The PDK used here is ASAP7 with modified .lib files: the timing, capacitance and power values were changed, while the .lef, .gds and wire RC files are unchanged. All results below are for the modified .lib, and differ from what the original PDK gives.

<file path="src/rtl/fifo_drain_if.sv">
// ============================================================================
// fifo_drain_if : FIFO read port, valid/ready stream and flush for the drain controller
// Rev 1.0
// ============================================================================
`default_nettype none

interface fifo_drain_if #(
    parameter int DATA_W = 8
);
    logic              fifo_empty;
    logic [DATA_W-1:0] fifo_data_out;
    logic              fifo_rd_en;
    logic              m_valid;
    logic              m_ready;
    logic [DATA_W-1:0] m_data;
    logic              flush;

    // master: the drain controller; slave: FIFO plus downstream consumer
    modport master (
        input  fifo_empty, fifo_data_out, m_ready, flush,
        output fifo_rd_en, m_valid, m_data
    );

    modport slave (
        output fifo_empty, fifo_data_out, m_ready, flush,
        input  fifo_rd_en, m_valid, m_data
    );
endinterface

`default_nettype wire

</file>
<file path="src/rtl/fifo_drain_ctrl.sv">
// ============================================================================
// fifo_drain_ctrl : drains a synchronous FIFO into a small buffer, re-presented as valid/ready
// Rev 1.0
// ============================================================================
`default_nettype none

module fifo_drain_ctrl #(
    parameter int DATA_W    = 8,
    parameter int BUF_DEPTH = 3,
    parameter int CNT_W     = 16
) (
    input  wire logic             clk,
    input  wire logic             rst,
    fifo_drain_if.master          bus,
    output logic [CNT_W-1:0]      drain_cnt
);

    localparam int c_ptr_w = (BUF_DEPTH > 1) ? $clog2(BUF_DEPTH) : 1;
    localparam int c_cnt_w = $clog2(BUF_DEPTH + 1);
    localparam logic [c_ptr_w-1:0] c_last_ptr = c_ptr_w'(BUF_DEPTH - 1);
    localparam logic [c_cnt_w:0]   c_depth    = (c_cnt_w + 1)'(BUF_DEPTH);

    logic [DATA_W-1:0]  r_buf [BUF_DEPTH];
    logic [c_ptr_w-1:0] r_head;
    logic [c_ptr_w-1:0] r_tail;
    logic [c_cnt_w-1:0] r_count;
    logic               r_inflight;

    logic [c_cnt_w:0]   w_occupancy;
    logic               w_rd_en;
    logic               w_valid;
    logic               w_push;
    logic               w_pop;

    function automatic logic [c_ptr_w-1:0] ptr_inc(input logic [c_ptr_w-1:0] p);
        return (p == c_last_ptr) ? '0 : p + 1'b1;
    endfunction

    // Reserving a slot for the in-flight word keeps a push from ever overflowing
    assign w_occupancy = {1'b0, r_count} + {{c_cnt_w{1'b0}}, r_inflight};
    assign w_rd_en     = !rst && !bus.flush && !bus.fifo_empty && (w_occupancy < c_depth);
    assign w_valid     = (r_count != '0);
    assign w_push      = r_inflight && !bus.flush;
    assign w_pop       = w_valid && bus.m_ready && !bus.flush;

    assign bus.fifo_rd_en = w_rd_en;
    assign bus.m_valid    = w_valid;
    assign bus.m_data     = r_buf[r_head];

    always_ff @(posedge clk) begin
        if (rst) begin
            r_head     <= '0;
            r_tail     <= '0;
            r_count    <= '0;
            r_inflight <= 1'b0;
            drain_cnt  <= '0;
        end else if (bus.flush) begin
            r_head     <= '0;
            r_tail     <= '0;
            r_count    <= '0;
            r_inflight <= 1'b0;
        end else begin
            r_inflight <= w_rd_en;
            if (w_push) begin
                r_tail <= ptr_inc(r_tail);
            end
            if (w_pop) begin
                r_head    <= ptr_inc(r_head);
                drain_cnt <= drain_cnt + 1'b1;
            end
            case ({w_push, w_pop})
                2'b10:   r_count <= r_count + 1'b1;
                2'b01:   r_count <= r_count - 1'b1;
                default: r_count <= r_count;
            endcase
        end
    end

    always_ff @(posedge clk) begin
        if (rst) begin
            for (int i = 0; i < BUF_DEPTH; i++) begin
                r_buf[i] <= '0;
            end
        end else if (w_push) begin
            r_buf[r_tail] <= bus.fifo_data_out;
        end
    end

endmodule

`default_nettype wire

</file>
<file path="src/flat_wrapper.sv">
// flat-port wrapper written by rule: the top's interface ports become plain ports
module fifo_drain_ctrl_flat 
#(
    parameter int DATA_W    = 8,
    parameter int BUF_DEPTH = 3,
    parameter int CNT_W     = 16
)
  (clk, rst, drain_cnt, bus_fifo_empty, bus_fifo_data_out, bus_m_ready, bus_flush, bus_fifo_rd_en, bus_m_valid, bus_m_data);
  fifo_drain_if #(.DATA_W(DATA_W)) bus_i ();
  input  wire logic clk;
  input  wire logic rst;
  output logic [CNT_W-1:0] drain_cnt;
  input wire logic [$bits(bus_i.fifo_empty)-1:0] bus_fifo_empty;
  input wire logic [$bits(bus_i.fifo_data_out)-1:0] bus_fifo_data_out;
  input wire logic [$bits(bus_i.m_ready)-1:0] bus_m_ready;
  input wire logic [$bits(bus_i.flush)-1:0] bus_flush;
  output wire logic [$bits(bus_i.fifo_rd_en)-1:0] bus_fifo_rd_en;
  output wire logic [$bits(bus_i.m_valid)-1:0] bus_m_valid;
  output wire logic [$bits(bus_i.m_data)-1:0] bus_m_data;
  assign bus_i.fifo_empty = bus_fifo_empty;
  assign bus_i.fifo_data_out = bus_fifo_data_out;
  assign bus_i.m_ready = bus_m_ready;
  assign bus_i.flush = bus_flush;
  assign bus_fifo_rd_en = bus_i.fifo_rd_en;
  assign bus_m_valid = bus_i.m_valid;
  assign bus_m_data = bus_i.m_data;
  fifo_drain_ctrl #(.DATA_W(DATA_W), .BUF_DEPTH(BUF_DEPTH), .CNT_W(CNT_W)) u_core (.clk(clk), .rst(rst), .bus(bus_i), .drain_cnt(drain_cnt));
endmodule
</file>
<file path="config.mk">
export PLATFORM = asap7
export DESIGN_NAME = fifo_drain_ctrl_flat
export DESIGN_NICKNAME = d
export VERILOG_FILES = /design/src/rtl/fifo_drain_if.sv /design/src/rtl/fifo_drain_ctrl.sv /design/src/flat_wrapper.sv
export SDC_FILE = /design/constraint.sdc
export NUM_CORES = 1
export LEC_CHECK = 0
export BUFFER_PORTS_ARGS = -buffer_cell BUFx2_ASAP7_75t_R
export CORE_AREA = 1 1 12.6 9.3
export CORNER = TC
export DETAILED_ROUTE_END_ITERATION = 8
export DIE_AREA = 0 0 13.6 10.3
export PLACE_DENSITY = 0.73
export SLEW_MARGIN = 0
export SYNTH_ARGS = -nofsm -noshare
export SYNTH_HDL_FRONTEND = slang
export SYNTH_SLANG_ARGS = --single-unit
export TC_NLDM_LIB_FILES = /design/modified/asap7sc7p5t_AO_RVT_TT_nldm_211120.lib /design/modified/asap7sc7p5t_INVBUF_RVT_TT_nldm_220122.lib /design/modified/asap7sc7p5t_OA_RVT_TT_nldm_211120.lib /design/modified/asap7sc7p5t_SIMPLE_RVT_TT_nldm_211120.lib /design/modified/asap7sc7p5t_SEQ_RVT_TT_nldm_220123.lib
</file>
<file path="constraint.sdc">
# times in ps, capacitances in fF
create_clock -name clk -period 850 [get_ports clk]
set_clock_uncertainty 10 [all_clocks]
set_input_delay 85 -clock clk [delete_from_list [all_inputs] [get_ports clk]]
set_output_delay 85 -clock clk [all_outputs]
set_load 3 [all_outputs]
</file>
<file path="asap7_excerpts/config.mk">
# Some lines of asap7/config.mk
# The design's config.mk overrides what is set with ?=.
export DONT_USE_CELLS          = *x1p*_ASAP7* *xp*_ASAP7*
export DONT_USE_CELLS          += SDF* ICG*
export IO_PLACER_H             ?= M4
export IO_PLACER_V             ?= M5
export MIN_ROUTING_LAYER       ?= M2
export MIN_CLK_ROUTING_LAYER   ?= M4
export MAX_ROUTING_LAYER       ?= M7
</file>
<file path="asap7_excerpts/tech.lef">
# Some lines of asap7/lef/asap7_tech_1x_201209.lef
LAYER M1
  TYPE ROUTING ;
  DIRECTION VERTICAL ;
  PITCH 0.036 ;
  WIDTH 0.018 ;
END M1
LAYER M2
  TYPE ROUTING ;
  DIRECTION HORIZONTAL ;
  WIDTH 0.018 ;
  PITCH 0.045 0.036 ;
END M2
LAYER M3
  TYPE ROUTING ;
  DIRECTION VERTICAL ;
  PITCH 0.036 ;
  WIDTH 0.018 ;
END M3
LAYER M4
  TYPE ROUTING ;
  DIRECTION HORIZONTAL ;
  PITCH 0.048 ;
  WIDTH 0.024 ;
END M4
LAYER M5
  TYPE ROUTING ;
  DIRECTION VERTICAL ;
  PITCH 0.048 ;
  WIDTH 0.024 ;
END M5
LAYER M6
  TYPE ROUTING ;
  DIRECTION HORIZONTAL ;
  PITCH 0.064 ;
  WIDTH 0.032 ;
END M6
LAYER M7
  TYPE ROUTING ;
  DIRECTION VERTICAL ;
  PITCH 0.064 ;
  WIDTH 0.032 ;
  TYPE ROUTING ;
  DIRECTION VERTICAL ;
END M7
# Some lines of asap7/lef/asap7sc7p5t_28_R_1x_220121a.lef
SITE asap7sc7p5t
  CLASS CORE ;
  SIZE 0.054 BY 0.270 ;
END asap7sc7p5t
</file>
<file path="asap7_excerpts/setRC.tcl">
# Some lines of asap7/setRC.tcl
# Resistance in kohm and capacitance in fF, per um of wire. Final timing uses extracted values instead.
set_layer_rc -layer M2 -resistance 4.62311E-02 -capacitance 1.84542E-01
set_layer_rc -layer M3 -resistance 3.63251E-02 -capacitance 1.53955E-01
set_layer_rc -layer M4 -resistance 2.03083E-02 -capacitance 1.89434E-01
set_layer_rc -layer M5 -resistance 1.93005E-02 -capacitance 1.71593E-01
set_layer_rc -layer M6 -resistance 1.18619E-02 -capacitance 1.76146E-01
set_layer_rc -layer M7 -resistance 1.25311E-02 -capacitance 1.47030E-01
set_wire_rc -signal -resistance 3.23151E-02 -capacitance 1.73323E-01
set_wire_rc -clock -resistance 5.13971E-02 -capacitance 1.44549E-01
</file>
<file path="asap7_excerpts/modified/cells.lib">
/* Modified .lib (not the original ASAP7 values) */
/* An excerpt, not the whole library; the values are the modified ones that the flow read. Cells:
   for some kinds of gate, the type with the most total area after synthesis of the first run. Some
   cells of the worst setup path after synthesis of the first run are included. Delay tables are
   given for some arcs of that path, cut to the rows and columns near its slews and loads. Of an
   arc's conditions, only those that set its delay on the path are kept. The other tables are
   samples, cut to their first index points. All files have the units and conditions of the first.
   Everything else is left out. */
/* /design/modified/asap7sc7p5t_AO_RVT_TT_nldm_211120.lib (modified) */
library (asap7sc7p5t_AO_RVT_TT_nldm_211120) {
  delay_model : table_lookup;
  capacitive_load_unit (1,ff);
  leakage_power_unit : "1pW";
  time_unit : "1ps";
  voltage_unit : "1V";
  nom_voltage : 0.7;
  lu_table_template (delay_template_7x7_x1) {
    variable_1 : input_net_transition;
    variable_2 : total_output_net_capacitance;
  }
  power_lut_template (power_template_7x7_x1) {
    variable_1 : input_transition_time;
    variable_2 : total_output_net_capacitance;
  }
  cell (AO21x1_ASAP7_75t_R) {
    area : 0.08748;
    leakage_power () {
      value : 71.5865;
    }
    pin (Y) {
      direction : output;
      function : "(A1 * A2) + (B)";
      internal_power () {
        related_pin : "B";
        when : "(!A1 * !A2)";
        rise_power (power_template_7x7_x1) {
          index_1 ("5, 10, 20");
          index_2 ("0.72, 1.44, 2.88");
          values ( \
            "0.133415, 0.138766, 0.143147", \
            "0.127924, 0.132973, 0.137515", \
            "0.122544, 0.126799, 0.132531" \
          );
        }
      }
    }
    pin (A1) {
      direction : input;
      capacitance : 0.528224;
      rise_capacitance : 0.528224;
      fall_capacitance : 0.520105;
    }
    pin (A2) {
      direction : input;
      capacitance : 0.541519;
      rise_capacitance : 0.541519;
      fall_capacitance : 0.541129;
    }
    pin (B) {
      direction : input;
      capacitance : 0.5422;
      rise_capacitance : 0.536284;
      fall_capacitance : 0.5422;
    }
  }
  cell (AO21x2_ASAP7_75t_R) {
    area : 0.10206;
    pin (Y) {
      direction : output;
      function : "(A1 * A2) + (B)";
      timing () {
        related_pin : "B";
        timing_sense : positive_unate;
        timing_type : combinational;
        when : "(!A1 * A2)";
        cell_rise (delay_template_7x7_x1) {
          index_1 ("10, 20, 40");
          index_2 ("1.44, 2.88");
          values ( \
            "15.8771, 18.875", \
            "18.8304, 21.8042", \
            "23.4526, 26.4011" \
          );
        }
      }
    }
    pin (A1) {
      direction : input;
      capacitance : 0.528522;
      rise_capacitance : 0.528522;
      fall_capacitance : 0.521328;
    }
    pin (A2) {
      direction : input;
      capacitance : 0.54321;
      rise_capacitance : 0.54321;
      fall_capacitance : 0.542828;
    }
    pin (B) {
      direction : input;
      capacitance : 0.543824;
      rise_capacitance : 0.536946;
      fall_capacitance : 0.543824;
    }
  }
}
/* /design/modified/asap7sc7p5t_INVBUF_RVT_TT_nldm_220122.lib (modified) */
library (asap7sc7p5t_INVBUF_RVT_TT_nldm_211120) {
  lu_table_template (delay_template_7x7_x1) {
    variable_1 : input_net_transition;
    variable_2 : total_output_net_capacitance;
  }
  power_lut_template (power_template_7x7_x1) {
    variable_1 : input_transition_time;
    variable_2 : total_output_net_capacitance;
  }
  cell (BUFx2_ASAP7_75t_R) {
    area : 0.0729;
    leakage_power () {
      value : 100.955;
    }
    pin (Y) {
      direction : output;
      function : "A";
    }
    pin (A) {
      direction : input;
      capacitance : 0.523593;
      rise_capacitance : 0.523593;
      fall_capacitance : 0.523545;
    }
  }
  cell (BUFx6f_ASAP7_75t_R) {
    area : 0.1458;
    pin (Y) {
      direction : output;
      function : "A";
      timing () {
        related_pin : "A";
        timing_sense : positive_unate;
        timing_type : combinational;
        cell_rise (delay_template_7x7_x1) {
          index_1 ("10, 20, 40");
          index_2 ("2.88, 5.76");
          values ( \
            "17.2409, 19.7782", \
            "20.7118, 23.2388", \
            "25.9458, 28.5502" \
          );
        }
      }
    }
    pin (A) {
      direction : input;
      capacitance : 1.17881;
      rise_capacitance : 1.17766;
      fall_capacitance : 1.17881;
    }
  }
  cell (INVx1_ASAP7_75t_R) {
    area : 0.04374;
    leakage_power () {
      value : 18.4172;
    }
    pin (Y) {
      direction : output;
      function : "!A";
      internal_power () {
        related_pin : "A";
        rise_power (power_template_7x7_x1) {
          index_1 ("5, 10, 20");
          index_2 ("0.72, 1.44");
          values ( \
            "0.213974, 0.219572", \
            "0.204577, 0.209859", \
            "0.201282, 0.204621" \
          );
        }
      }
    }
    pin (A) {
      direction : input;
      capacitance : 0.533138;
      rise_capacitance : 0.533138;
      fall_capacitance : 0.532896;
    }
  }
  cell (INVx5_ASAP7_75t_R) {
    area : 0.10206;
    pin (Y) {
      direction : output;
      function : "!A";
      timing () {
        related_pin : "A";
        timing_sense : negative_unate;
        timing_type : combinational;
        cell_rise (delay_template_7x7_x1) {
          index_1 ("10, 20");
          index_2 ("2.88, 5.76");
          values ( \
            "9.35677, 12.2574", \
            "12.3712, 16.2223" \
          );
        }
      }
    }
    pin (A) {
      direction : input;
      capacitance : 2.50044;
      rise_capacitance : 2.49998;
      fall_capacitance : 2.50044;
    }
  }
}
/* /design/modified/asap7sc7p5t_OA_RVT_TT_nldm_211120.lib (modified) */
library (asap7sc7p5t_OA_RVT_TT_nldm_211120) {
  lu_table_template (delay_template_7x7_x1) {
    variable_1 : input_net_transition;
    variable_2 : total_output_net_capacitance;
  }
  cell (OA21x2_ASAP7_75t_R) {
    area : 0.10206;
    leakage_power () {
      value : 124.475;
    }
    pin (Y) {
      direction : output;
      function : "(A1 * B) + (A2 * B)";
      timing () {
        related_pin : "A1";
        timing_sense : positive_unate;
        timing_type : combinational;
        cell_rise (delay_template_7x7_x1) {
          index_1 ("5, 10, 20");
          index_2 ("1.44, 2.88, 5.76");
          values ( \
            "30.0799, 35.3392, 44.4674", \
            "32.2488, 37.5045, 46.6214", \
            "36.9695, 42.1454, 51.2784" \
          );
        }
      }
    }
    pin (A1) {
      direction : input;
      capacitance : 0.565778;
      rise_capacitance : 0.558088;
      fall_capacitance : 0.565778;
    }
    pin (A2) {
      direction : input;
      capacitance : 0.596589;
      rise_capacitance : 0.595602;
      fall_capacitance : 0.596589;
    }
    pin (B) {
      direction : input;
      capacitance : 0.584107;
      rise_capacitance : 0.584107;
      fall_capacitance : 0.576413;
    }
  }
}
/* /design/modified/asap7sc7p5t_SIMPLE_RVT_TT_nldm_211120.lib (modified) */
library (asap7sc7p5t_SIMPLE_RVT_TT_nldm_211120) {
  lu_table_template (delay_template_7x7_x1) {
    variable_1 : input_net_transition;
    variable_2 : total_output_net_capacitance;
  }
  cell (AND2x4_ASAP7_75t_R) {
    area : 0.1458;
    pin (Y) {
      direction : output;
      function : "(A * B)";
      timing () {
        related_pin : "B";
        timing_sense : positive_unate;
        timing_type : combinational;
        cell_fall (delay_template_7x7_x1) {
          index_1 ("20, 40, 80");
          index_2 ("2.88, 5.76");
          values ( \
            "28.0665, 31.7065", \
            "35.5937, 39.3092", \
            "46.065, 50.1157" \
          );
        }
      }
    }
    pin (A) {
      direction : input;
      capacitance : 0.818256;
      rise_capacitance : 0.818256;
      fall_capacitance : 0.800112;
    }
    pin (B) {
      direction : input;
      capacitance : 0.789134;
      rise_capacitance : 0.78836;
      fall_capacitance : 0.789134;
    }
  }
  cell (AND3x1_ASAP7_75t_R) {
    area : 0.08748;
    leakage_power () {
      value : 59.4484;
    }
    pin (Y) {
      direction : output;
      function : "(A * B * C)";
    }
    pin (A) {
      direction : input;
      capacitance : 0.471804;
      rise_capacitance : 0.471282;
      fall_capacitance : 0.471804;
    }
    pin (B) {
      direction : input;
      capacitance : 0.442412;
      rise_capacitance : 0.442412;
      fall_capacitance : 0.432881;
    }
    pin (C) {
      direction : input;
      capacitance : 0.441832;
      rise_capacitance : 0.441832;
      fall_capacitance : 0.431422;
    }
  }
  cell (AND5x1_ASAP7_75t_R) {
    area : 0.11664;
    pin (Y) {
      direction : output;
      function : "(A * B * C * D * E)";
      timing () {
        related_pin : "C";
        timing_sense : positive_unate;
        timing_type : combinational;
        cell_rise (delay_template_7x7_x1) {
          index_1 ("10, 20, 40");
          index_2 ("5.76, 11.52, 23.04");
          values ( \
            "71.5785, 99.591, 153.931", \
            "73.8885, 101.896, 156.24", \
            "78.1791, 106.213, 160.564" \
          );
        }
      }
    }
    pin (A) {
      direction : input;
      capacitance : 0.412363;
      rise_capacitance : 0.410834;
      fall_capacitance : 0.412363;
    }
    pin (B) {
      direction : input;
      capacitance : 0.37413;
      rise_capacitance : 0.37413;
      fall_capacitance : 0.365584;
    }
    pin (C) {
      direction : input;
      capacitance : 0.373387;
      rise_capacitance : 0.373387;
      fall_capacitance : 0.363909;
    }
    pin (D) {
      direction : input;
      capacitance : 0.374538;
      rise_capacitance : 0.374538;
      fall_capacitance : 0.364214;
    }
    pin (E) {
      direction : input;
      capacitance : 0.404019;
      rise_capacitance : 0.404019;
      fall_capacitance : 0.392892;
    }
  }
  cell (AND5x2_ASAP7_75t_R) {
    area : 0.2916;
    pin (Y) {
      direction : output;
      function : "(A * B * C * D * E)";
      timing () {
        related_pin : "E";
        timing_sense : positive_unate;
        timing_type : combinational;
        cell_rise (delay_template_7x7_x1) {
          index_1 ("10, 20");
          index_2 ("5.76, 11.52");
          values ( \
            "60.4723, 76.0907", \
            "62.7235, 78.3429" \
          );
        }
      }
    }
    pin (A) {
      direction : input;
      capacitance : 0.797932;
      rise_capacitance : 0.793248;
      fall_capacitance : 0.797932;
    }
    pin (B) {
      direction : input;
      capacitance : 0.759177;
      rise_capacitance : 0.759177;
      fall_capacitance : 0.731865;
    }
    pin (C) {
      direction : input;
      capacitance : 0.782254;
      rise_capacitance : 0.782254;
      fall_capacitance : 0.754416;
    }
    pin (D) {
      direction : input;
      capacitance : 0.758094;
      rise_capacitance : 0.758094;
      fall_capacitance : 0.725344;
    }
    pin (E) {
      direction : input;
      capacitance : 0.747947;
      rise_capacitance : 0.747947;
      fall_capacitance : 0.716478;
    }
  }
  cell (NAND2x1_ASAP7_75t_R) {
    area : 0.08748;
    leakage_power () {
      value : 41.056;
    }
    pin (Y) {
      direction : output;
      function : "(!A) + (!B)";
      timing () {
        related_pin : "A";
        timing_sense : negative_unate;
        timing_type : combinational;
        cell_rise (delay_template_7x7_x1) {
          index_1 ("5, 10, 20");
          index_2 ("0.72, 1.44, 2.88");
          values ( \
            "10.896, 14.0084, 20.0789", \
            "12.6971, 15.9117, 21.962", \
            "16.5382, 19.6922, 25.8175" \
          );
        }
      }
    }
    pin (A) {
      direction : input;
      capacitance : 0.70303;
      rise_capacitance : 0.70303;
      fall_capacitance : 0.677319;
    }
    pin (B) {
      direction : input;
      capacitance : 0.703135;
      rise_capacitance : 0.702079;
      fall_capacitance : 0.703135;
    }
  }
  cell (NOR3x1_ASAP7_75t_R) {
    area : 0.16038;
    leakage_power () {
      value : 43.0956;
    }
    pin (Y) {
      direction : output;
      function : "(!A * !B * !C)";
      timing () {
        related_pin : "A";
        timing_sense : negative_unate;
        timing_type : combinational;
        cell_rise (delay_template_7x7_x1) {
          index_1 ("5, 10");
          index_2 ("0.72, 1.44");
          values ( \
            "10.0797, 13.3662", \
            "11.5611, 14.9388" \
          );
        }
      }
    }
    pin (A) {
      direction : input;
      capacitance : 1.0132;
      rise_capacitance : 1.0132;
      fall_capacitance : 1.01083;
    }
    pin (B) {
      direction : input;
      capacitance : 0.984222;
      rise_capacitance : 0.944767;
      fall_capacitance : 0.984222;
    }
    pin (C) {
      direction : input;
      capacitance : 0.951104;
      rise_capacitance : 0.907483;
      fall_capacitance : 0.951104;
    }
  }
  cell (OR5x1_ASAP7_75t_R) {
    area : 0.11664;
    leakage_power () {
      value : 52.239;
    }
    pin (Y) {
      direction : output;
      function : "(A) + (B) + (C) + (D) + (E)";
      timing () {
        related_pin : "A";
        timing_sense : positive_unate;
        timing_type : combinational;
        cell_rise (delay_template_7x7_x1) {
          index_1 ("5, 10");
          index_2 ("0.72, 1.44, 2.88");
          values ( \
            "15.0526, 17.998, 23.4074", \
            "16.6283, 19.5504, 24.9439" \
          );
        }
      }
    }
    pin (A) {
      direction : input;
      capacitance : 0.377163;
      rise_capacitance : 0.377163;
      fall_capacitance : 0.376167;
    }
    pin (B) {
      direction : input;
      capacitance : 0.342857;
      rise_capacitance : 0.334454;
      fall_capacitance : 0.342857;
    }
    pin (C) {
      direction : input;
      capacitance : 0.341644;
      rise_capacitance : 0.333;
      fall_capacitance : 0.341644;
    }
    pin (D) {
      direction : input;
      capacitance : 0.342104;
      rise_capacitance : 0.33364;
      fall_capacitance : 0.342104;
    }
    pin (E) {
      direction : input;
      capacitance : 0.369339;
      rise_capacitance : 0.360262;
      fall_capacitance : 0.369339;
    }
  }
  cell (XNOR2x2_ASAP7_75t_R) {
    area : 0.16038;
    leakage_power () {
      value : 160.845;
    }
    pin (Y) {
      direction : output;
      function : "(A * B) + (!A * !B)";
      timing () {
        related_pin : "A";
        timing_sense : positive_unate;
        timing_type : combinational;
        when : "B";
        cell_rise (delay_template_7x7_x1) {
          index_1 ("5, 10");
          index_2 ("1.44, 2.88, 5.76");
          values ( \
            "32.1755, 37.6056, 46.9308", \
            "33.872, 39.3013, 48.6284" \
          );
        }
      }
    }
    pin (A) {
      direction : input;
      capacitance : 0.84621;
      rise_capacitance : 0.842502;
      fall_capacitance : 0.84621;
    }
    pin (B) {
      direction : input;
      capacitance : 0.818103;
      rise_capacitance : 0.818103;
      fall_capacitance : 0.72712;
    }
  }
}
/* /design/modified/asap7sc7p5t_SEQ_RVT_TT_nldm_220123.lib (modified) */
library (asap7sc7p5t_SEQ_RVT_TT_nldm_220123) {
  lu_table_template (delay_template_7x7) {
    variable_1 : input_net_transition;
    variable_2 : total_output_net_capacitance;
  }
  power_lut_template (passive_power_template_7x1) {
    variable_1 : input_transition_time;
  }
  cell (DFFHQNx1_ASAP7_75t_R) {
    area : 0.2916;
    leakage_power () {
      value : 107.976;
    }
    pin (QN) {
      direction : output;
      function : "IQN";
      timing () {
        related_pin : "CLK";
        timing_sense : non_unate;
        timing_type : rising_edge;
        cell_fall (delay_template_7x7) {
          index_1 ("5, 10");
          index_2 ("2.88, 5.76");
          values ( \
            "98.438, 119.19", \
            "101.341, 122.093" \
          );
        }
      }
    }
    pin (CLK) {
      direction : input;
      capacitance : 0.460494;
      rise_capacitance : 0.460233;
      fall_capacitance : 0.460494;
      internal_power () {
        when : "(!D * !QN)";
        fall_power (passive_power_template_7x1) {
          index_1 ("5, 10, 20");
          values ( \
            "1.0616, 1.05525, 1.04434" \
          );
        }
      }
    }
    pin (D) {
      direction : input;
      capacitance : 0.542057;
      rise_capacitance : 0.542057;
      fall_capacitance : 0.539035;
    }
    ff (IQN,IQNN) {
      clocked_on : "CLK";
      next_state : "!D";
    }
  }
}
</file>
Results with the modified .lib:
======== Word-level counts from Yosys, hierarchy flattened ========
Memories as Yosys holds them, arrays and structs flattened. A register that Yosys moved wholly into a read port is not among the register bits.
Cells that the tools add are included.
W data, S select, Z words.
storage, ports and cells
  flip-flop bits (word level) ............. 23
  memory bits (writable) .................. 24
  bits of input ports ..................... 13
  output and inout port bits .............. 26
  logic and storage cells ................. 45
  memories kept ........................... 1
cells by class
  add/subtract/negate cells ............... 6
  $lt $le $gt $ge ......................... 1
  equality and inequality tests ........... 4
  mux-type cells .......................... 13
  bitwise gates (word level) .............. 1
  reduce and logical (&&, ||, !) cells .... 14
memory list
  name          words  bits a word  read ports  clocked after memory_dff  wr ports  line                   text
  u_core.r_buf  3      8            1           1                         3         fifo_drain_ctrl.sv:23  logic [DATA_W-1:0] r_buf [BUF_DEPTH];
operator list
  kind                     count
  $add A16 B1 Y16 const B  1
  $mux W2                  5
  $mux W8                  1
  $reduce_or A8 Y1         1
  $add A2 B1 Y2 const B    3
  $eq A2 B2 Y1 const B     3
  $logic_and A1 B1 Y1      6
  $mux W1                  6
  $pmux W2 S2              1
  $reduce_bool A2 Y1       2
  $add A2 B1 Y3            1
  $logic_not A1 Y1         3
  $lt A3 B2 Y1 const B     1
  $eq A2 B1 Y1 const B     1
  $reduce_and A2 Y1        1
  $reduce_or A2 Y1         1
  $sub A2 B1 Y2 const B    1
  $not A1 Y1               1

======== Logic depth before layout (Yosys ltp) ========
Gate-level depths: netlist of the first run.
  depth after elaboration ................. 7
  gate-level depth with buffers ........... 6
  gate-level depth less buffers ........... 5

======== Worst setup path before layout of the first run ========
Ideal clock, no wire load.
  kind .................................... register -> register
  start point ............................. reg u_core.r_count[1]
  end point ............................... reg u_core.drain_cnt[10]
  setup time .............................. 26.2 ps
  arrival time ............................ 296.1 ps
  required time ........................... 813.8 ps
  setup slack ............................. 517.7 ps
  cell stages (with the launch flop) ...... 7
  clock period less this slack ............ 332.3 ps
  path through ............................ DFFHQNx1 AND2x4 INVx5 AND5x2 BUFx6f AND5x1 AO21x2
between the ends
  word-level cells in the longest chain between the ends .. 4
RTL lines
  element                            line                   text
  start: declaration                 fifo_drain_ctrl.sv:26  logic [c_cnt_w-1:0] r_count;
  start signal: assignment           fifo_drain_ctrl.sv:72  2'b10: r_count <= r_count + 1'b1;
  start signal: assignment           fifo_drain_ctrl.sv:73  2'b01: r_count <= r_count - 1'b1;
  start signal: assignment           fifo_drain_ctrl.sv:74  default: r_count <= r_count;
  $reduce_bool A2 Y1                 fifo_drain_ctrl.sv:42  assign w_valid = (r_count != '0);
  via bus_m_valid                    flat_wrapper.sv:18     output wire logic [$bits(bus_i.m_valid)-1:0] bus_m_valid;
  $logic_and A1 B1 Y1 (2 in series)  fifo_drain_ctrl.sv:44  assign w_pop = w_valid && bus.m_ready && !bus.flush;
  $reduce_and A2 Y1 (no line)        -
  end signal: assignment             fifo_drain_ctrl.sv:69  drain_cnt <= drain_cnt + 1'b1;
  end: declaration                   fifo_drain_ctrl.sv:15  output logic [CNT_W-1:0] drain_cnt
The timed path passes the listed nets, and every way through them passes these cells.
A chain may end at the register's enable or synchronous reset.

======== Use of the excerpt's cells after synthesis of the first run ========
cells by type
  cell type                      count  area (um2)
  DFFHQNx1                       57     16.621
  AO21x1                         31     2.712
  INVx1                          50     2.187
  OA21x2                         20     2.041
  NOR3x1                         11     1.764
  NAND2x1                        19     1.662
  BUFx2                          20     1.458
  AND3x1                         15     1.312
  OR5x1                          8      0.933
  XNOR2x2                        3      0.481
  AND5x1                         3      0.350
  AND5x2                         1      0.292
  AO21x2                         2      0.204
  AND2x4                         1      0.146
  BUFx6f                         1      0.146
  INVx5                          1      0.102
  types not in the excerpt (13)  83     8.675
  total                          326    41.086

======== Cell delays on the worst setup path before layout of the first run ========
Ideal clock, no wire load.
launch
  kind .................................... register -> register
  launch clock arrival .................... 0.0 ps
arcs
  cell type  pins       edges         input slew (ps)  fanout  load capacitance (fF)  cell delay (ps)  arrival at the output (ps)
  DFFHQNx1   CLK to QN  rise to fall  0.0              5       3.55                   100.4            100.4
  AND2x4     B to Y     fall to fall  65.5             4       3.68                   43.4             143.7
  INVx5      A to Y     fall to rise  15.5             3       4.17                   12.6             156.3
  AND5x2     E to Y     rise to rise  14.1             3       2.37                   52.2             208.5
  BUFx6f     A to Y     rise to rise  25.4             10      5.13                   24.1             232.6
  AND5x1     C to Y     rise to rise  12.9             1       0.54                   46.8             279.4
  AO21x2     B to Y     rise to rise  19.0             1       0.54                   16.7             296.1
end of the path
  arrival time ............................ 296.1 ps
  required time ........................... 813.8 ps
  setup slack ............................. 517.7 ps

Results with the modified .lib:
==> results.cfg, run 1 <==
[status]
status = completed

[global_routing]
overflow = 0
grt_pass1_wl_um = 1190
grt_pass1_vias = 2658
grt_use_total = 0.0656
grt_start_max_net_pins = 34

[route]
ant_nets = 0
wl_m2_um = 313
vias = 2841
wl_per_cell_um = 1.71
wl_m3_um = 313
drt-initial-drc-count = 42
drc = 0
drt_pass1_iterations = 4
wl_um = 710
wl_m4_um = 56
vias_per_cell = 6.85

[cts]
clock-sinks = 57
clk_pin_slew_worst_paths_ps = 21
clk_latency_ps = 64
cts_resized = 0
cts_buffers = 9
cts_tree = done
cts_setup_buffers = 0
cts_max_level = 3
hold_buffers = 0
clockBufferDepth = 2
ctsRootBufferMaster = BUFx4

[synth]
synth_comb_area_leader = simple AND/OR/NAND/NOR gates
synth_seq_cells = 57
synth_top_area_share = 0.405
syn_inst = 326
avgSynthCellArea_um2 = 0.126
ys.warnings.count = 1
synth_ff_type = DFFHQNx1
synthSimpleGateAreaFrac = 0.264
synth_adder_area_share = 0
synthMostInstantiatedCell = DFFHQNx1
netlist_area_um2 = 41.1
syn_nets = 339
synth_cell_types = 29
synth_seq_area_share = 0.405
synth_common_cells = DFFHQNx1, INVx1, AO21x1
yosys-top-cells-area = DFFHQNx1, AO21x1, INVx1
async_flop_share = 0
synth.largest_area_cell = DFFHQNx1
synth_compound_area_frac = 0.217
synth_xor_area_frac = 0.0117

[critical_path]
critPathKind = reg -> out
critPathMaxFanout = 32
critPathSlowestCell = DFFHQNx2
start_kind = register
worstPathArrival_ps = 404
r2r_setup_slack_ps = 469
critical_path_required_ps = 755
cp-end-kind = output port
cpPeakStageDelay_ps = 190
path_cells = OA211x2 -> AO21x1 -> BUFx2

[floorplan]
core-area_um2 = 93.6
rows = 30
start_util = 0.439
dieArea_um2 = 140
fp.dieH_um = 10.3
die_w_um = 13.6
pin_count = 39

[sta]
slew_headroom = 0.371
slew_violations = 0
worst_pin_slew_ps = 201
finalSetupViolCount = 0
hold_viol_final = 0
timing.final.ws_setup_ps = 351
period_share = 0.587
fmax_mhz = 2000
finalSetupTns_ps = 0
grt_setup_unrepaired = no
min_period_ps = 499

[layout]
nets = 363
drive_gt1_frac = 0.296
n_antenna_cell = 0
syn2layout_area_growth_pct = 10.9

[hold_path]
hold_path_class = in -> reg

[place]
port-buffer-count = 38
place_ws_ps = 428
place.gp.congestion = 0.524
dp_hpwl_um = 504

[power_and_ir_drop]
powerDensity_nw_per_um2 = 4890
p_leak_uw = 0.0248
ir_drop_mv = 1.24

[flow_run]
drv_cap = 0
cells in the final DEF, fill, tap and decap left out, drive strengths merged, types with 11 or more instances in the layout:
cell    count
NAND2      19
NOR3       11
NOR2       17
OAI21      13
BUF        50
OA21       20
AO21       33
AND3       15
DFFHQN     57
INV        55
worst paths after layout:
kind	start	to	depth (start not counted)
min	bus_fifo_data_out[7]	u_core.r_buf[1][7]$_SDFFCE_PN0P_	2
max	register	bus_m_data[5]	3
max reg2reg	u_core.r_inflight$_SDFF_PP0_	u_core.r_buf[0][2]$_SDFFCE_PN0P_	4
min reg2reg	u_core.r_buf[1][7]$_SDFFCE_PN0P_	u_core.r_buf[1][7]$_SDFFCE_PN0P_	2
per-layer routing:
metal | part of all wire | global-route usage
M7 | 0 | 0
M6 | 0 | 0
M5 | 0.038 | 0.0193
M4 | 0.079 | 0.0333
M3 | 0.44 | 0.115
M2 | 0.44 | 0.156
layout make-up:
| class | count | area (um^2) |
|---|---|---|
| Inverter | 51 | 2.29 |
| Fill cell | 478 | 48.1 |
| Sequential cell | 57 | 16.6 |
| Clock buffer | 12 | 1.55 |
| Tap cell | 60 | 1.75 |
| Timing Repair Buffer | 38 | 2.77 |
| Clock inverter | 4 | 0.335 |
| Multi-Input combinational cell | 193 | 20.2 |
flip-flops by register name, summed over array words and instances, names as in the netlist, named ones only:
name               flops
u_core.drain_cnt      16
u_core.r_buf          32
u_core.r_count         2
u_core.r_head          2
u_core.r_inflight      1
u_core.r_tail          2
per-stage QoR:
stage	instances	power, uW	hold WS (ps)	instance area [um^2]	utilization
floorplan	326	160	75.3	41.1	-
global route	415	226	21.1	45.5	0.487
finish	415	223	23.4	45.5	0.487
global placement	399	162	86.5	43.7	0.467
CTS	415	223	22.7	45.5	0.487
detailed placement	399	162	86.9	43.7	0.467
where the power goes:
group          leakage (uW)  switching [uW]  internal, uW
Sequential          0.00589           0.746           148
Clock               0.00161            30.0          36.4
Combinational        0.0172            4.14          3.52
worst max-delay path: cells and delay by family, from the launching register on:
| family | cells | cell delay [ps] |
|---|---|---|
| buffers and inverters | 1 | 26 |
| AO/OA/AOI/OAI | 2 | 121 |
| flip-flops | 1 | 190 |
cells by family after synthesis:
group           after synthesis
buf+inv                      76
simple gates                105
compound gates               85
flops                        57
xor+xnor                      3
Note: power is estimated with default switching activity, not from simulation.
==> inputs of run 2 (changes only) <==
--- a/config.mk
+++ b/config.mk
@@ -10,7 +10,7 @@
 export CORNER = TC
 export DETAILED_ROUTE_END_ITERATION = 8
 export DIE_AREA = 0 0 13.6 10.3
-export PLACE_DENSITY = 0.73
+export PLACE_DENSITY = 0.76
 export SLEW_MARGIN = 0
 export SYNTH_ARGS = -nofsm -noshare
 export SYNTH_HDL_FRONTEND = slang
==> constraint.sdc (replaced) <==
# times in ps, capacitances in fF
create_clock -name clk -period 441 [get_ports clk]
set_clock_uncertainty 10 [all_clocks]
set_input_delay 44.1 -clock clk [delete_from_list [all_inputs] [get_ports clk]]
set_output_delay 44.1 -clock clk [all_outputs]
set_load 3 [all_outputs]
Results with the modified .lib:
==> run 2 against run 1 <==
Compared with the run above: critical path depth up 1; wire length up 2.1%; combinational power up 140%; total power up 86%; register-to-register slack worse by 370 ps; die area unchanged; count of clock-buffer cells in the layout up 2; setup slack worse by 330 ps; cell area up 3.2%; non-clock buffer count up 23.
==> results.cfg, run 2 (synthesis gave the netlist of run 1 again) <==
[route]
drc = 0
drt-initial-drc-count = 52
vias = 2947
wl_m4_um = 58
vias_per_cell = 6.73
drt_pass1_iterations = 3
wl_m2_um = 305
wl_per_cell_um = 1.66
wl_um = 725
ant_nets = 0
wl_m3_um = 332

[layout]
top_register = u_core.r_buf
n_antenna_cell = 0
largest_reg_flops = 32
nets = 386
fillers = 494
final_cell_mix = BUFx2, DFFHQNx1, INVx1, AO21x1, OA21x2
syn2layout_area_growth_pct = 14.4
seq_area_um2 = 16.7
drive_gt1_frac = 0.341
layout_commonest_cell = BUFx2
multi_input_area_um2 = 20.2
top_regs = u_core.r_buf: 32 flops, u_core.drain_cnt: 16 flops

[flow_run]
drv_cap = 0

[critical_path]
rr_worst_depth = 5
critical_path_required_ps = 387
critPathSlowestCell = DFFHQNx2
path_cells = INVx1 -> OA211x2 -> AO21x1 -> BUFx2
r2r_setup_slack_ps = 98
worstPathArrival_ps = 368
worstReg2RegEnd = u_core.drain_cnt[10]$_SDFFE_PP0P_
start_kind = register
r2r-start = u_core.r_count[0]$_SDFFE_PP0P_
critPathMaxFanout = 9
cpPeakStageDelay_ps = 126
cp-end-kind = output port
critPathKind = reg -> out

[floorplan]
pin_count = 39
rows = 30
die_w_um = 13.6
fp.dieH_um = 10.3
dieArea_um2 = 140
core-area_um2 = 93.6
start_util = 0.439

[cts]
cts_buffers = 9
cts_setup_buffers = 0
cts_max_level = 3
ctsRootBufferMaster = BUFx4
cts_tree = done
clk_pin_slew_worst_paths_ps = 20
clk_latency_ps = 65
clockBufferDepth = 2
clock-sinks = 57

[power_and_ir_drop]
p_leak_uw = 0.0259
ir_drop_mv = 1.79
powerDensity_nw_per_um2 = 8810

[sta]
finalSetupTns_ps = 0
grt_setup_unrepaired = no
hold_viol_final = 0
slew_headroom = 0.503
worst_pin_slew_ps = 159
period_share = 0.957
slew_violations = 0
min_period_ps = 422
fmax_mhz = 2370
finalSetupViolCount = 0
timing.final.ws_setup_ps = 18.8

[place]
place.gp.congestion = 0.543
place_ws_ps = 76.8
dp_hpwl_um = 520
port-buffer-count = 38

[global_routing]
grt_start_max_net_pins = 20
grt_pass1_wl_um = 1230
grt_use_total = 0.0682
overflow = 0
grt_pass1_vias = 2808

[hold_path]
holdPathStages = 3
hold_path_class = in -> reg
hold_end = u_core.r_count[1]$_SDFFE_PP0P_
min_from = bus_m_ready

[status]
status = completed
-- run 2: how the worst max path moves through the flow --
stage | from | end | slack, ps | depth (start not counted)
after detailed placement | register | bus_m_data[0] | 77 | 4
final | register | bus_m_data[5] | 19 | 4
after floorplan | u_core.r_count[1]$_SDFFE_PP0P_ | u_core.drain_cnt[10]$_SDFFE_PP0P_ | 109 | 6
after CTS | register | bus_m_data[0] | 0.3 | 4
after global placement | register | bus_m_data[6] | 87 | 4
after global routing | register | bus_m_data[5] | 10 | 4
-- run 2: power by group --
part | internal (uW) | switching, uW | leakage [uW] | total [uW]
Clock | 54.9 | 54.3 | 0.00126 | 109
Sequential | 285 | 1.20 | 0.00592 | 287
Combinational | 9.12 | 9.11 | 0.0187 | 18.2
-- run 2: layout make-up --
class | instances | area share
sequential | 57 | 0.354
multi-input combinational | 193 | 0.430
inverter | 51 | 0.0487
timing repair buffer | 61 | 0.0959
tap | 60 | 0.0372
clock inverter | 2 | 0.00341
clock buffer | 14 | 0.0301
-- run 2: per-stage QoR --
step / power [uW] / std cells / hold WS [ps] / util / instance area, um^2
2_1_floorplan: 309 / 326 / 34.4 / - / 41.1
6_report: 414 / 438 / 4.91 / 0.502 / 47.0
3_3_place_gp: 313 / 403 / 56.6 / 0.470 / 44.0
4_1_cts: 414 / 430 / 0.573 / 0.496 / 46.4
3_5_place_dp: 313 / 403 / 57.3 / 0.470 / 44.0
5_1_grt: 421 / 438 / 0.517 / 0.502 / 47.0
-- run 2: layer usage --
layer  vias up  GRT usage  share of wire
M1        1207          -              -
M2        1560      0.155           0.42
M3         143      0.121           0.46
M4          37     0.0290          0.080
M5           0     0.0311          0.041
M6           0          0              0
M7           -          0              0
-- run 2: repair_timing --
| action | in CTS | in global routing |
|---|---|---|
| endpoints found under the hold margin | 32 | 11 |
| setup endpoints to repair | 0 | 8 |
| resized for setup | 0 | 1 |
| hold buffers | 11 | 8 |
-- run 2: critical path: cells and delay by family, from the launching register on --
| kind | cells | cell delay [ps] |
|---|---|---|
| AO/OA/AOI/OAI | 2 | 102 |
| buffers and inverters | 2 | 75 |
| flip-flops | 1 | 126 |
==> inputs of run 3 (changes only) <==
--- a/config.mk
+++ b/config.mk
@@ -8,9 +8,11 @@
 export BUFFER_PORTS_ARGS = -buffer_cell BUFx2_ASAP7_75t_R
 export CORE_AREA = 1 1 12.6 9.3
 export CORNER = TC
+export CTS_CLUSTER_DIAMETER = 10
 export DETAILED_ROUTE_END_ITERATION = 8
 export DIE_AREA = 0 0 13.6 10.3
-export PLACE_DENSITY = 0.76
+export PLACE_DENSITY = 0.73
+export REMOVE_ABC_BUFFERS = 1
 export SLEW_MARGIN = 0
 export SYNTH_ARGS = -nofsm -noshare
 export SYNTH_HDL_FRONTEND = slang
==> constraint.sdc (replaced) <==
# times in ps, capacitances in fF
create_clock -name clk -period 480 [get_ports clk]
set_clock_uncertainty 10 [all_clocks]
set_input_delay 48 -clock clk [delete_from_list [all_inputs] [get_ports clk]]
set_output_delay 48 -clock clk [all_outputs]
set_load 3 [all_outputs]
Results with the modified .lib:
==> run 3 against run 2 <==
Compared with the run above: sequential power shrank 8.4%; combinational power shrank 16%; register-to-register slack gained 38 ps; count of clock-buffer cells in the layout is 1 lower; setup slack worse by 3.8 ps; total power decreased by 5.4%; final cell count is 2.7% lower; cell area shrank 1.4%; sequential share of layout area rose by 0.46 points; worst hold slack got worse by 0.70 ps; via count fell by 2.1%; largest cell class unchanged.
==> results.cfg, run 3 (synthesis gave the netlist of run 1 again) <==
[status]
status = completed

[cts]
cts_tree = done
clockBufferDepth = 2
clk_pin_slew_worst_paths_ps = 21
clk_latency_ps = 64
cts_max_level = 3
ctsRootBufferMaster = BUFx4
cts_buffers = 9
clock-sinks = 57
cts_setup_buffers = 0

[sta]
slew_headroom = 0.484
worst_pin_slew_ps = 165
holdWs_ps = 4.21
finalSetupTns_ps = 0
hold_viol_final = 0
slew_violations = 0
period_share = 0.969
fmax_mhz = 2150
grt_setup_unrepaired = no
finalSetupViolCount = 0
min_period_ps = 465

[layout]
fillers = 513
top_register = u_core.r_buf
nets = 375
syn2layout_area_growth_pct = 12.8
n_antenna_cell = 0
top_regs = u_core.r_buf: 32 flops, u_core.drain_cnt: 16 flops
fin_util = 0.495
multi_input_area_um2 = 20.2
final_cell_mix = DFFHQNx1, INVx1, BUFx2, AO21x1, OA21x2
drive_gt1_frac = 0.317
largest_reg_flops = 32
layout_commonest_cell = DFFHQNx1
seq_area_um2 = 16.6

[global_routing]
grt_use_total = 0.0672
grt_pass1_vias = 2747
grt_pass1_wl_um = 1200
overflow = 0
grt_start_max_net_pins = 33

[power_and_ir_drop]
ir_drop_mv = 1.86
power_frac_comb = 0.039
seqPwrFrac = 0.673
p_leak_uw = 0.0255
switching_share = 0.151
internal_power_uw = 332
power.switching_uw = 59.0
power.clock.fraction = 0.288
powerDensity_nw_per_um2 = 8450

[floorplan]
core-area_um2 = 93.6
die_w_um = 13.6
rows = 30
pin_count = 39
start_util = 0.439
fp.dieH_um = 10.3
dieArea_um2 = 140

[route]
wl_per_cell_um = 1.70
ant_nets = 0
drt-initial-drc-count = 62
drc = 0
wl_um = 725
vias_per_cell = 6.77
vias = 2884
drt_pass1_iterations = 4

[flow_run]
drv_cap = 0

[critical_path]
critPathMaxFanout = 9
cp-end-kind = output port
critPathKind = reg -> out
worstPathArrival_ps = 407
critical_path_required_ps = 422
start_kind = register

[place]
dp_hpwl_um = 508
port-buffer-count = 38
place.gp.congestion = 0.530

[hold_path]
hold_path_class = in -> reg
-- run 3: what timing repair did --
item | CTS | global route
resized for setup | 0 | 0
hold buffers | 9 | 0
endpoints found under the hold margin | 17 | 0
-- run 3: layout make-up --
type                       instances  share of cell area
multi-input combinational        193               0.436
sequential                        57               0.359
timing repair buffer              50              0.0796
inverter                          51              0.0494
tap                               60              0.0377
clock buffer                      13              0.0349
clock inverter                     2             0.00315
-- run 3: path summary, 6_finish.rpt --
kind	from	to	slack, ps	cells past startpoint
worst min register to register	u_core.r_buf[0][3]$_SDFFCE_PN0P_	u_core.r_buf[0][3]$_SDFFCE_PN0P_	87	2
worst max-delay path	register	bus_m_data[1]	15	4
worst max register to register	u_core.r_tail[0]$_SDFFE_PP0P_	u_core.r_buf[2][5]$_SDFFCE_PN0P_	137	4
worst min-delay path	bus_fifo_data_out[6]	u_core.r_buf[1][6]$_SDFFCE_PN0P_	4	3
-- run 3: routing by layer --
layer	up-vias	share of wire	track usage	wire, um
M7	-	0	0	0
M6	0	0	0	0
M5	0	0.029	0.0231	21
M4	31	0.081	0.0324	59
M3	124	0.47	0.123	340
M2	1545	0.42	0.152	303
M1	1184	-	-	-
-- run 3: critical path: stages (launching register included) --
cell,delay [ps]
DFFHQNx1,139
INVx1,67
OA211x2,89
AO21x1,23
BUFx2,25
-- run 3: metrics by stage --
step                      setup slack, ps  instance area [um^2]  power [uW]  instances
after detailed placement             92.4                  43.9         288        402
after floorplan                      80.3                  39.1         282        301
after global routing                 5.38                  46.3         398        426
after CTS                            16.6                  46.3         393        426
final                                15.0                  46.3         391        426
after global placement               95.4                  43.9         288        402
-- run 3: power groups by stage --
stage / Combinational [uW] / Sequential (uW) / Clock (uW)
finish: 15.3 / 263 / 113
global route: 16.2 / 263 / 119
CTS: 15.4 / 263 / 114
detailed placement: 14.2 / 274 / 0
global placement: 14.0 / 274 / 0
floorplan: 7.73 / 274 / 0
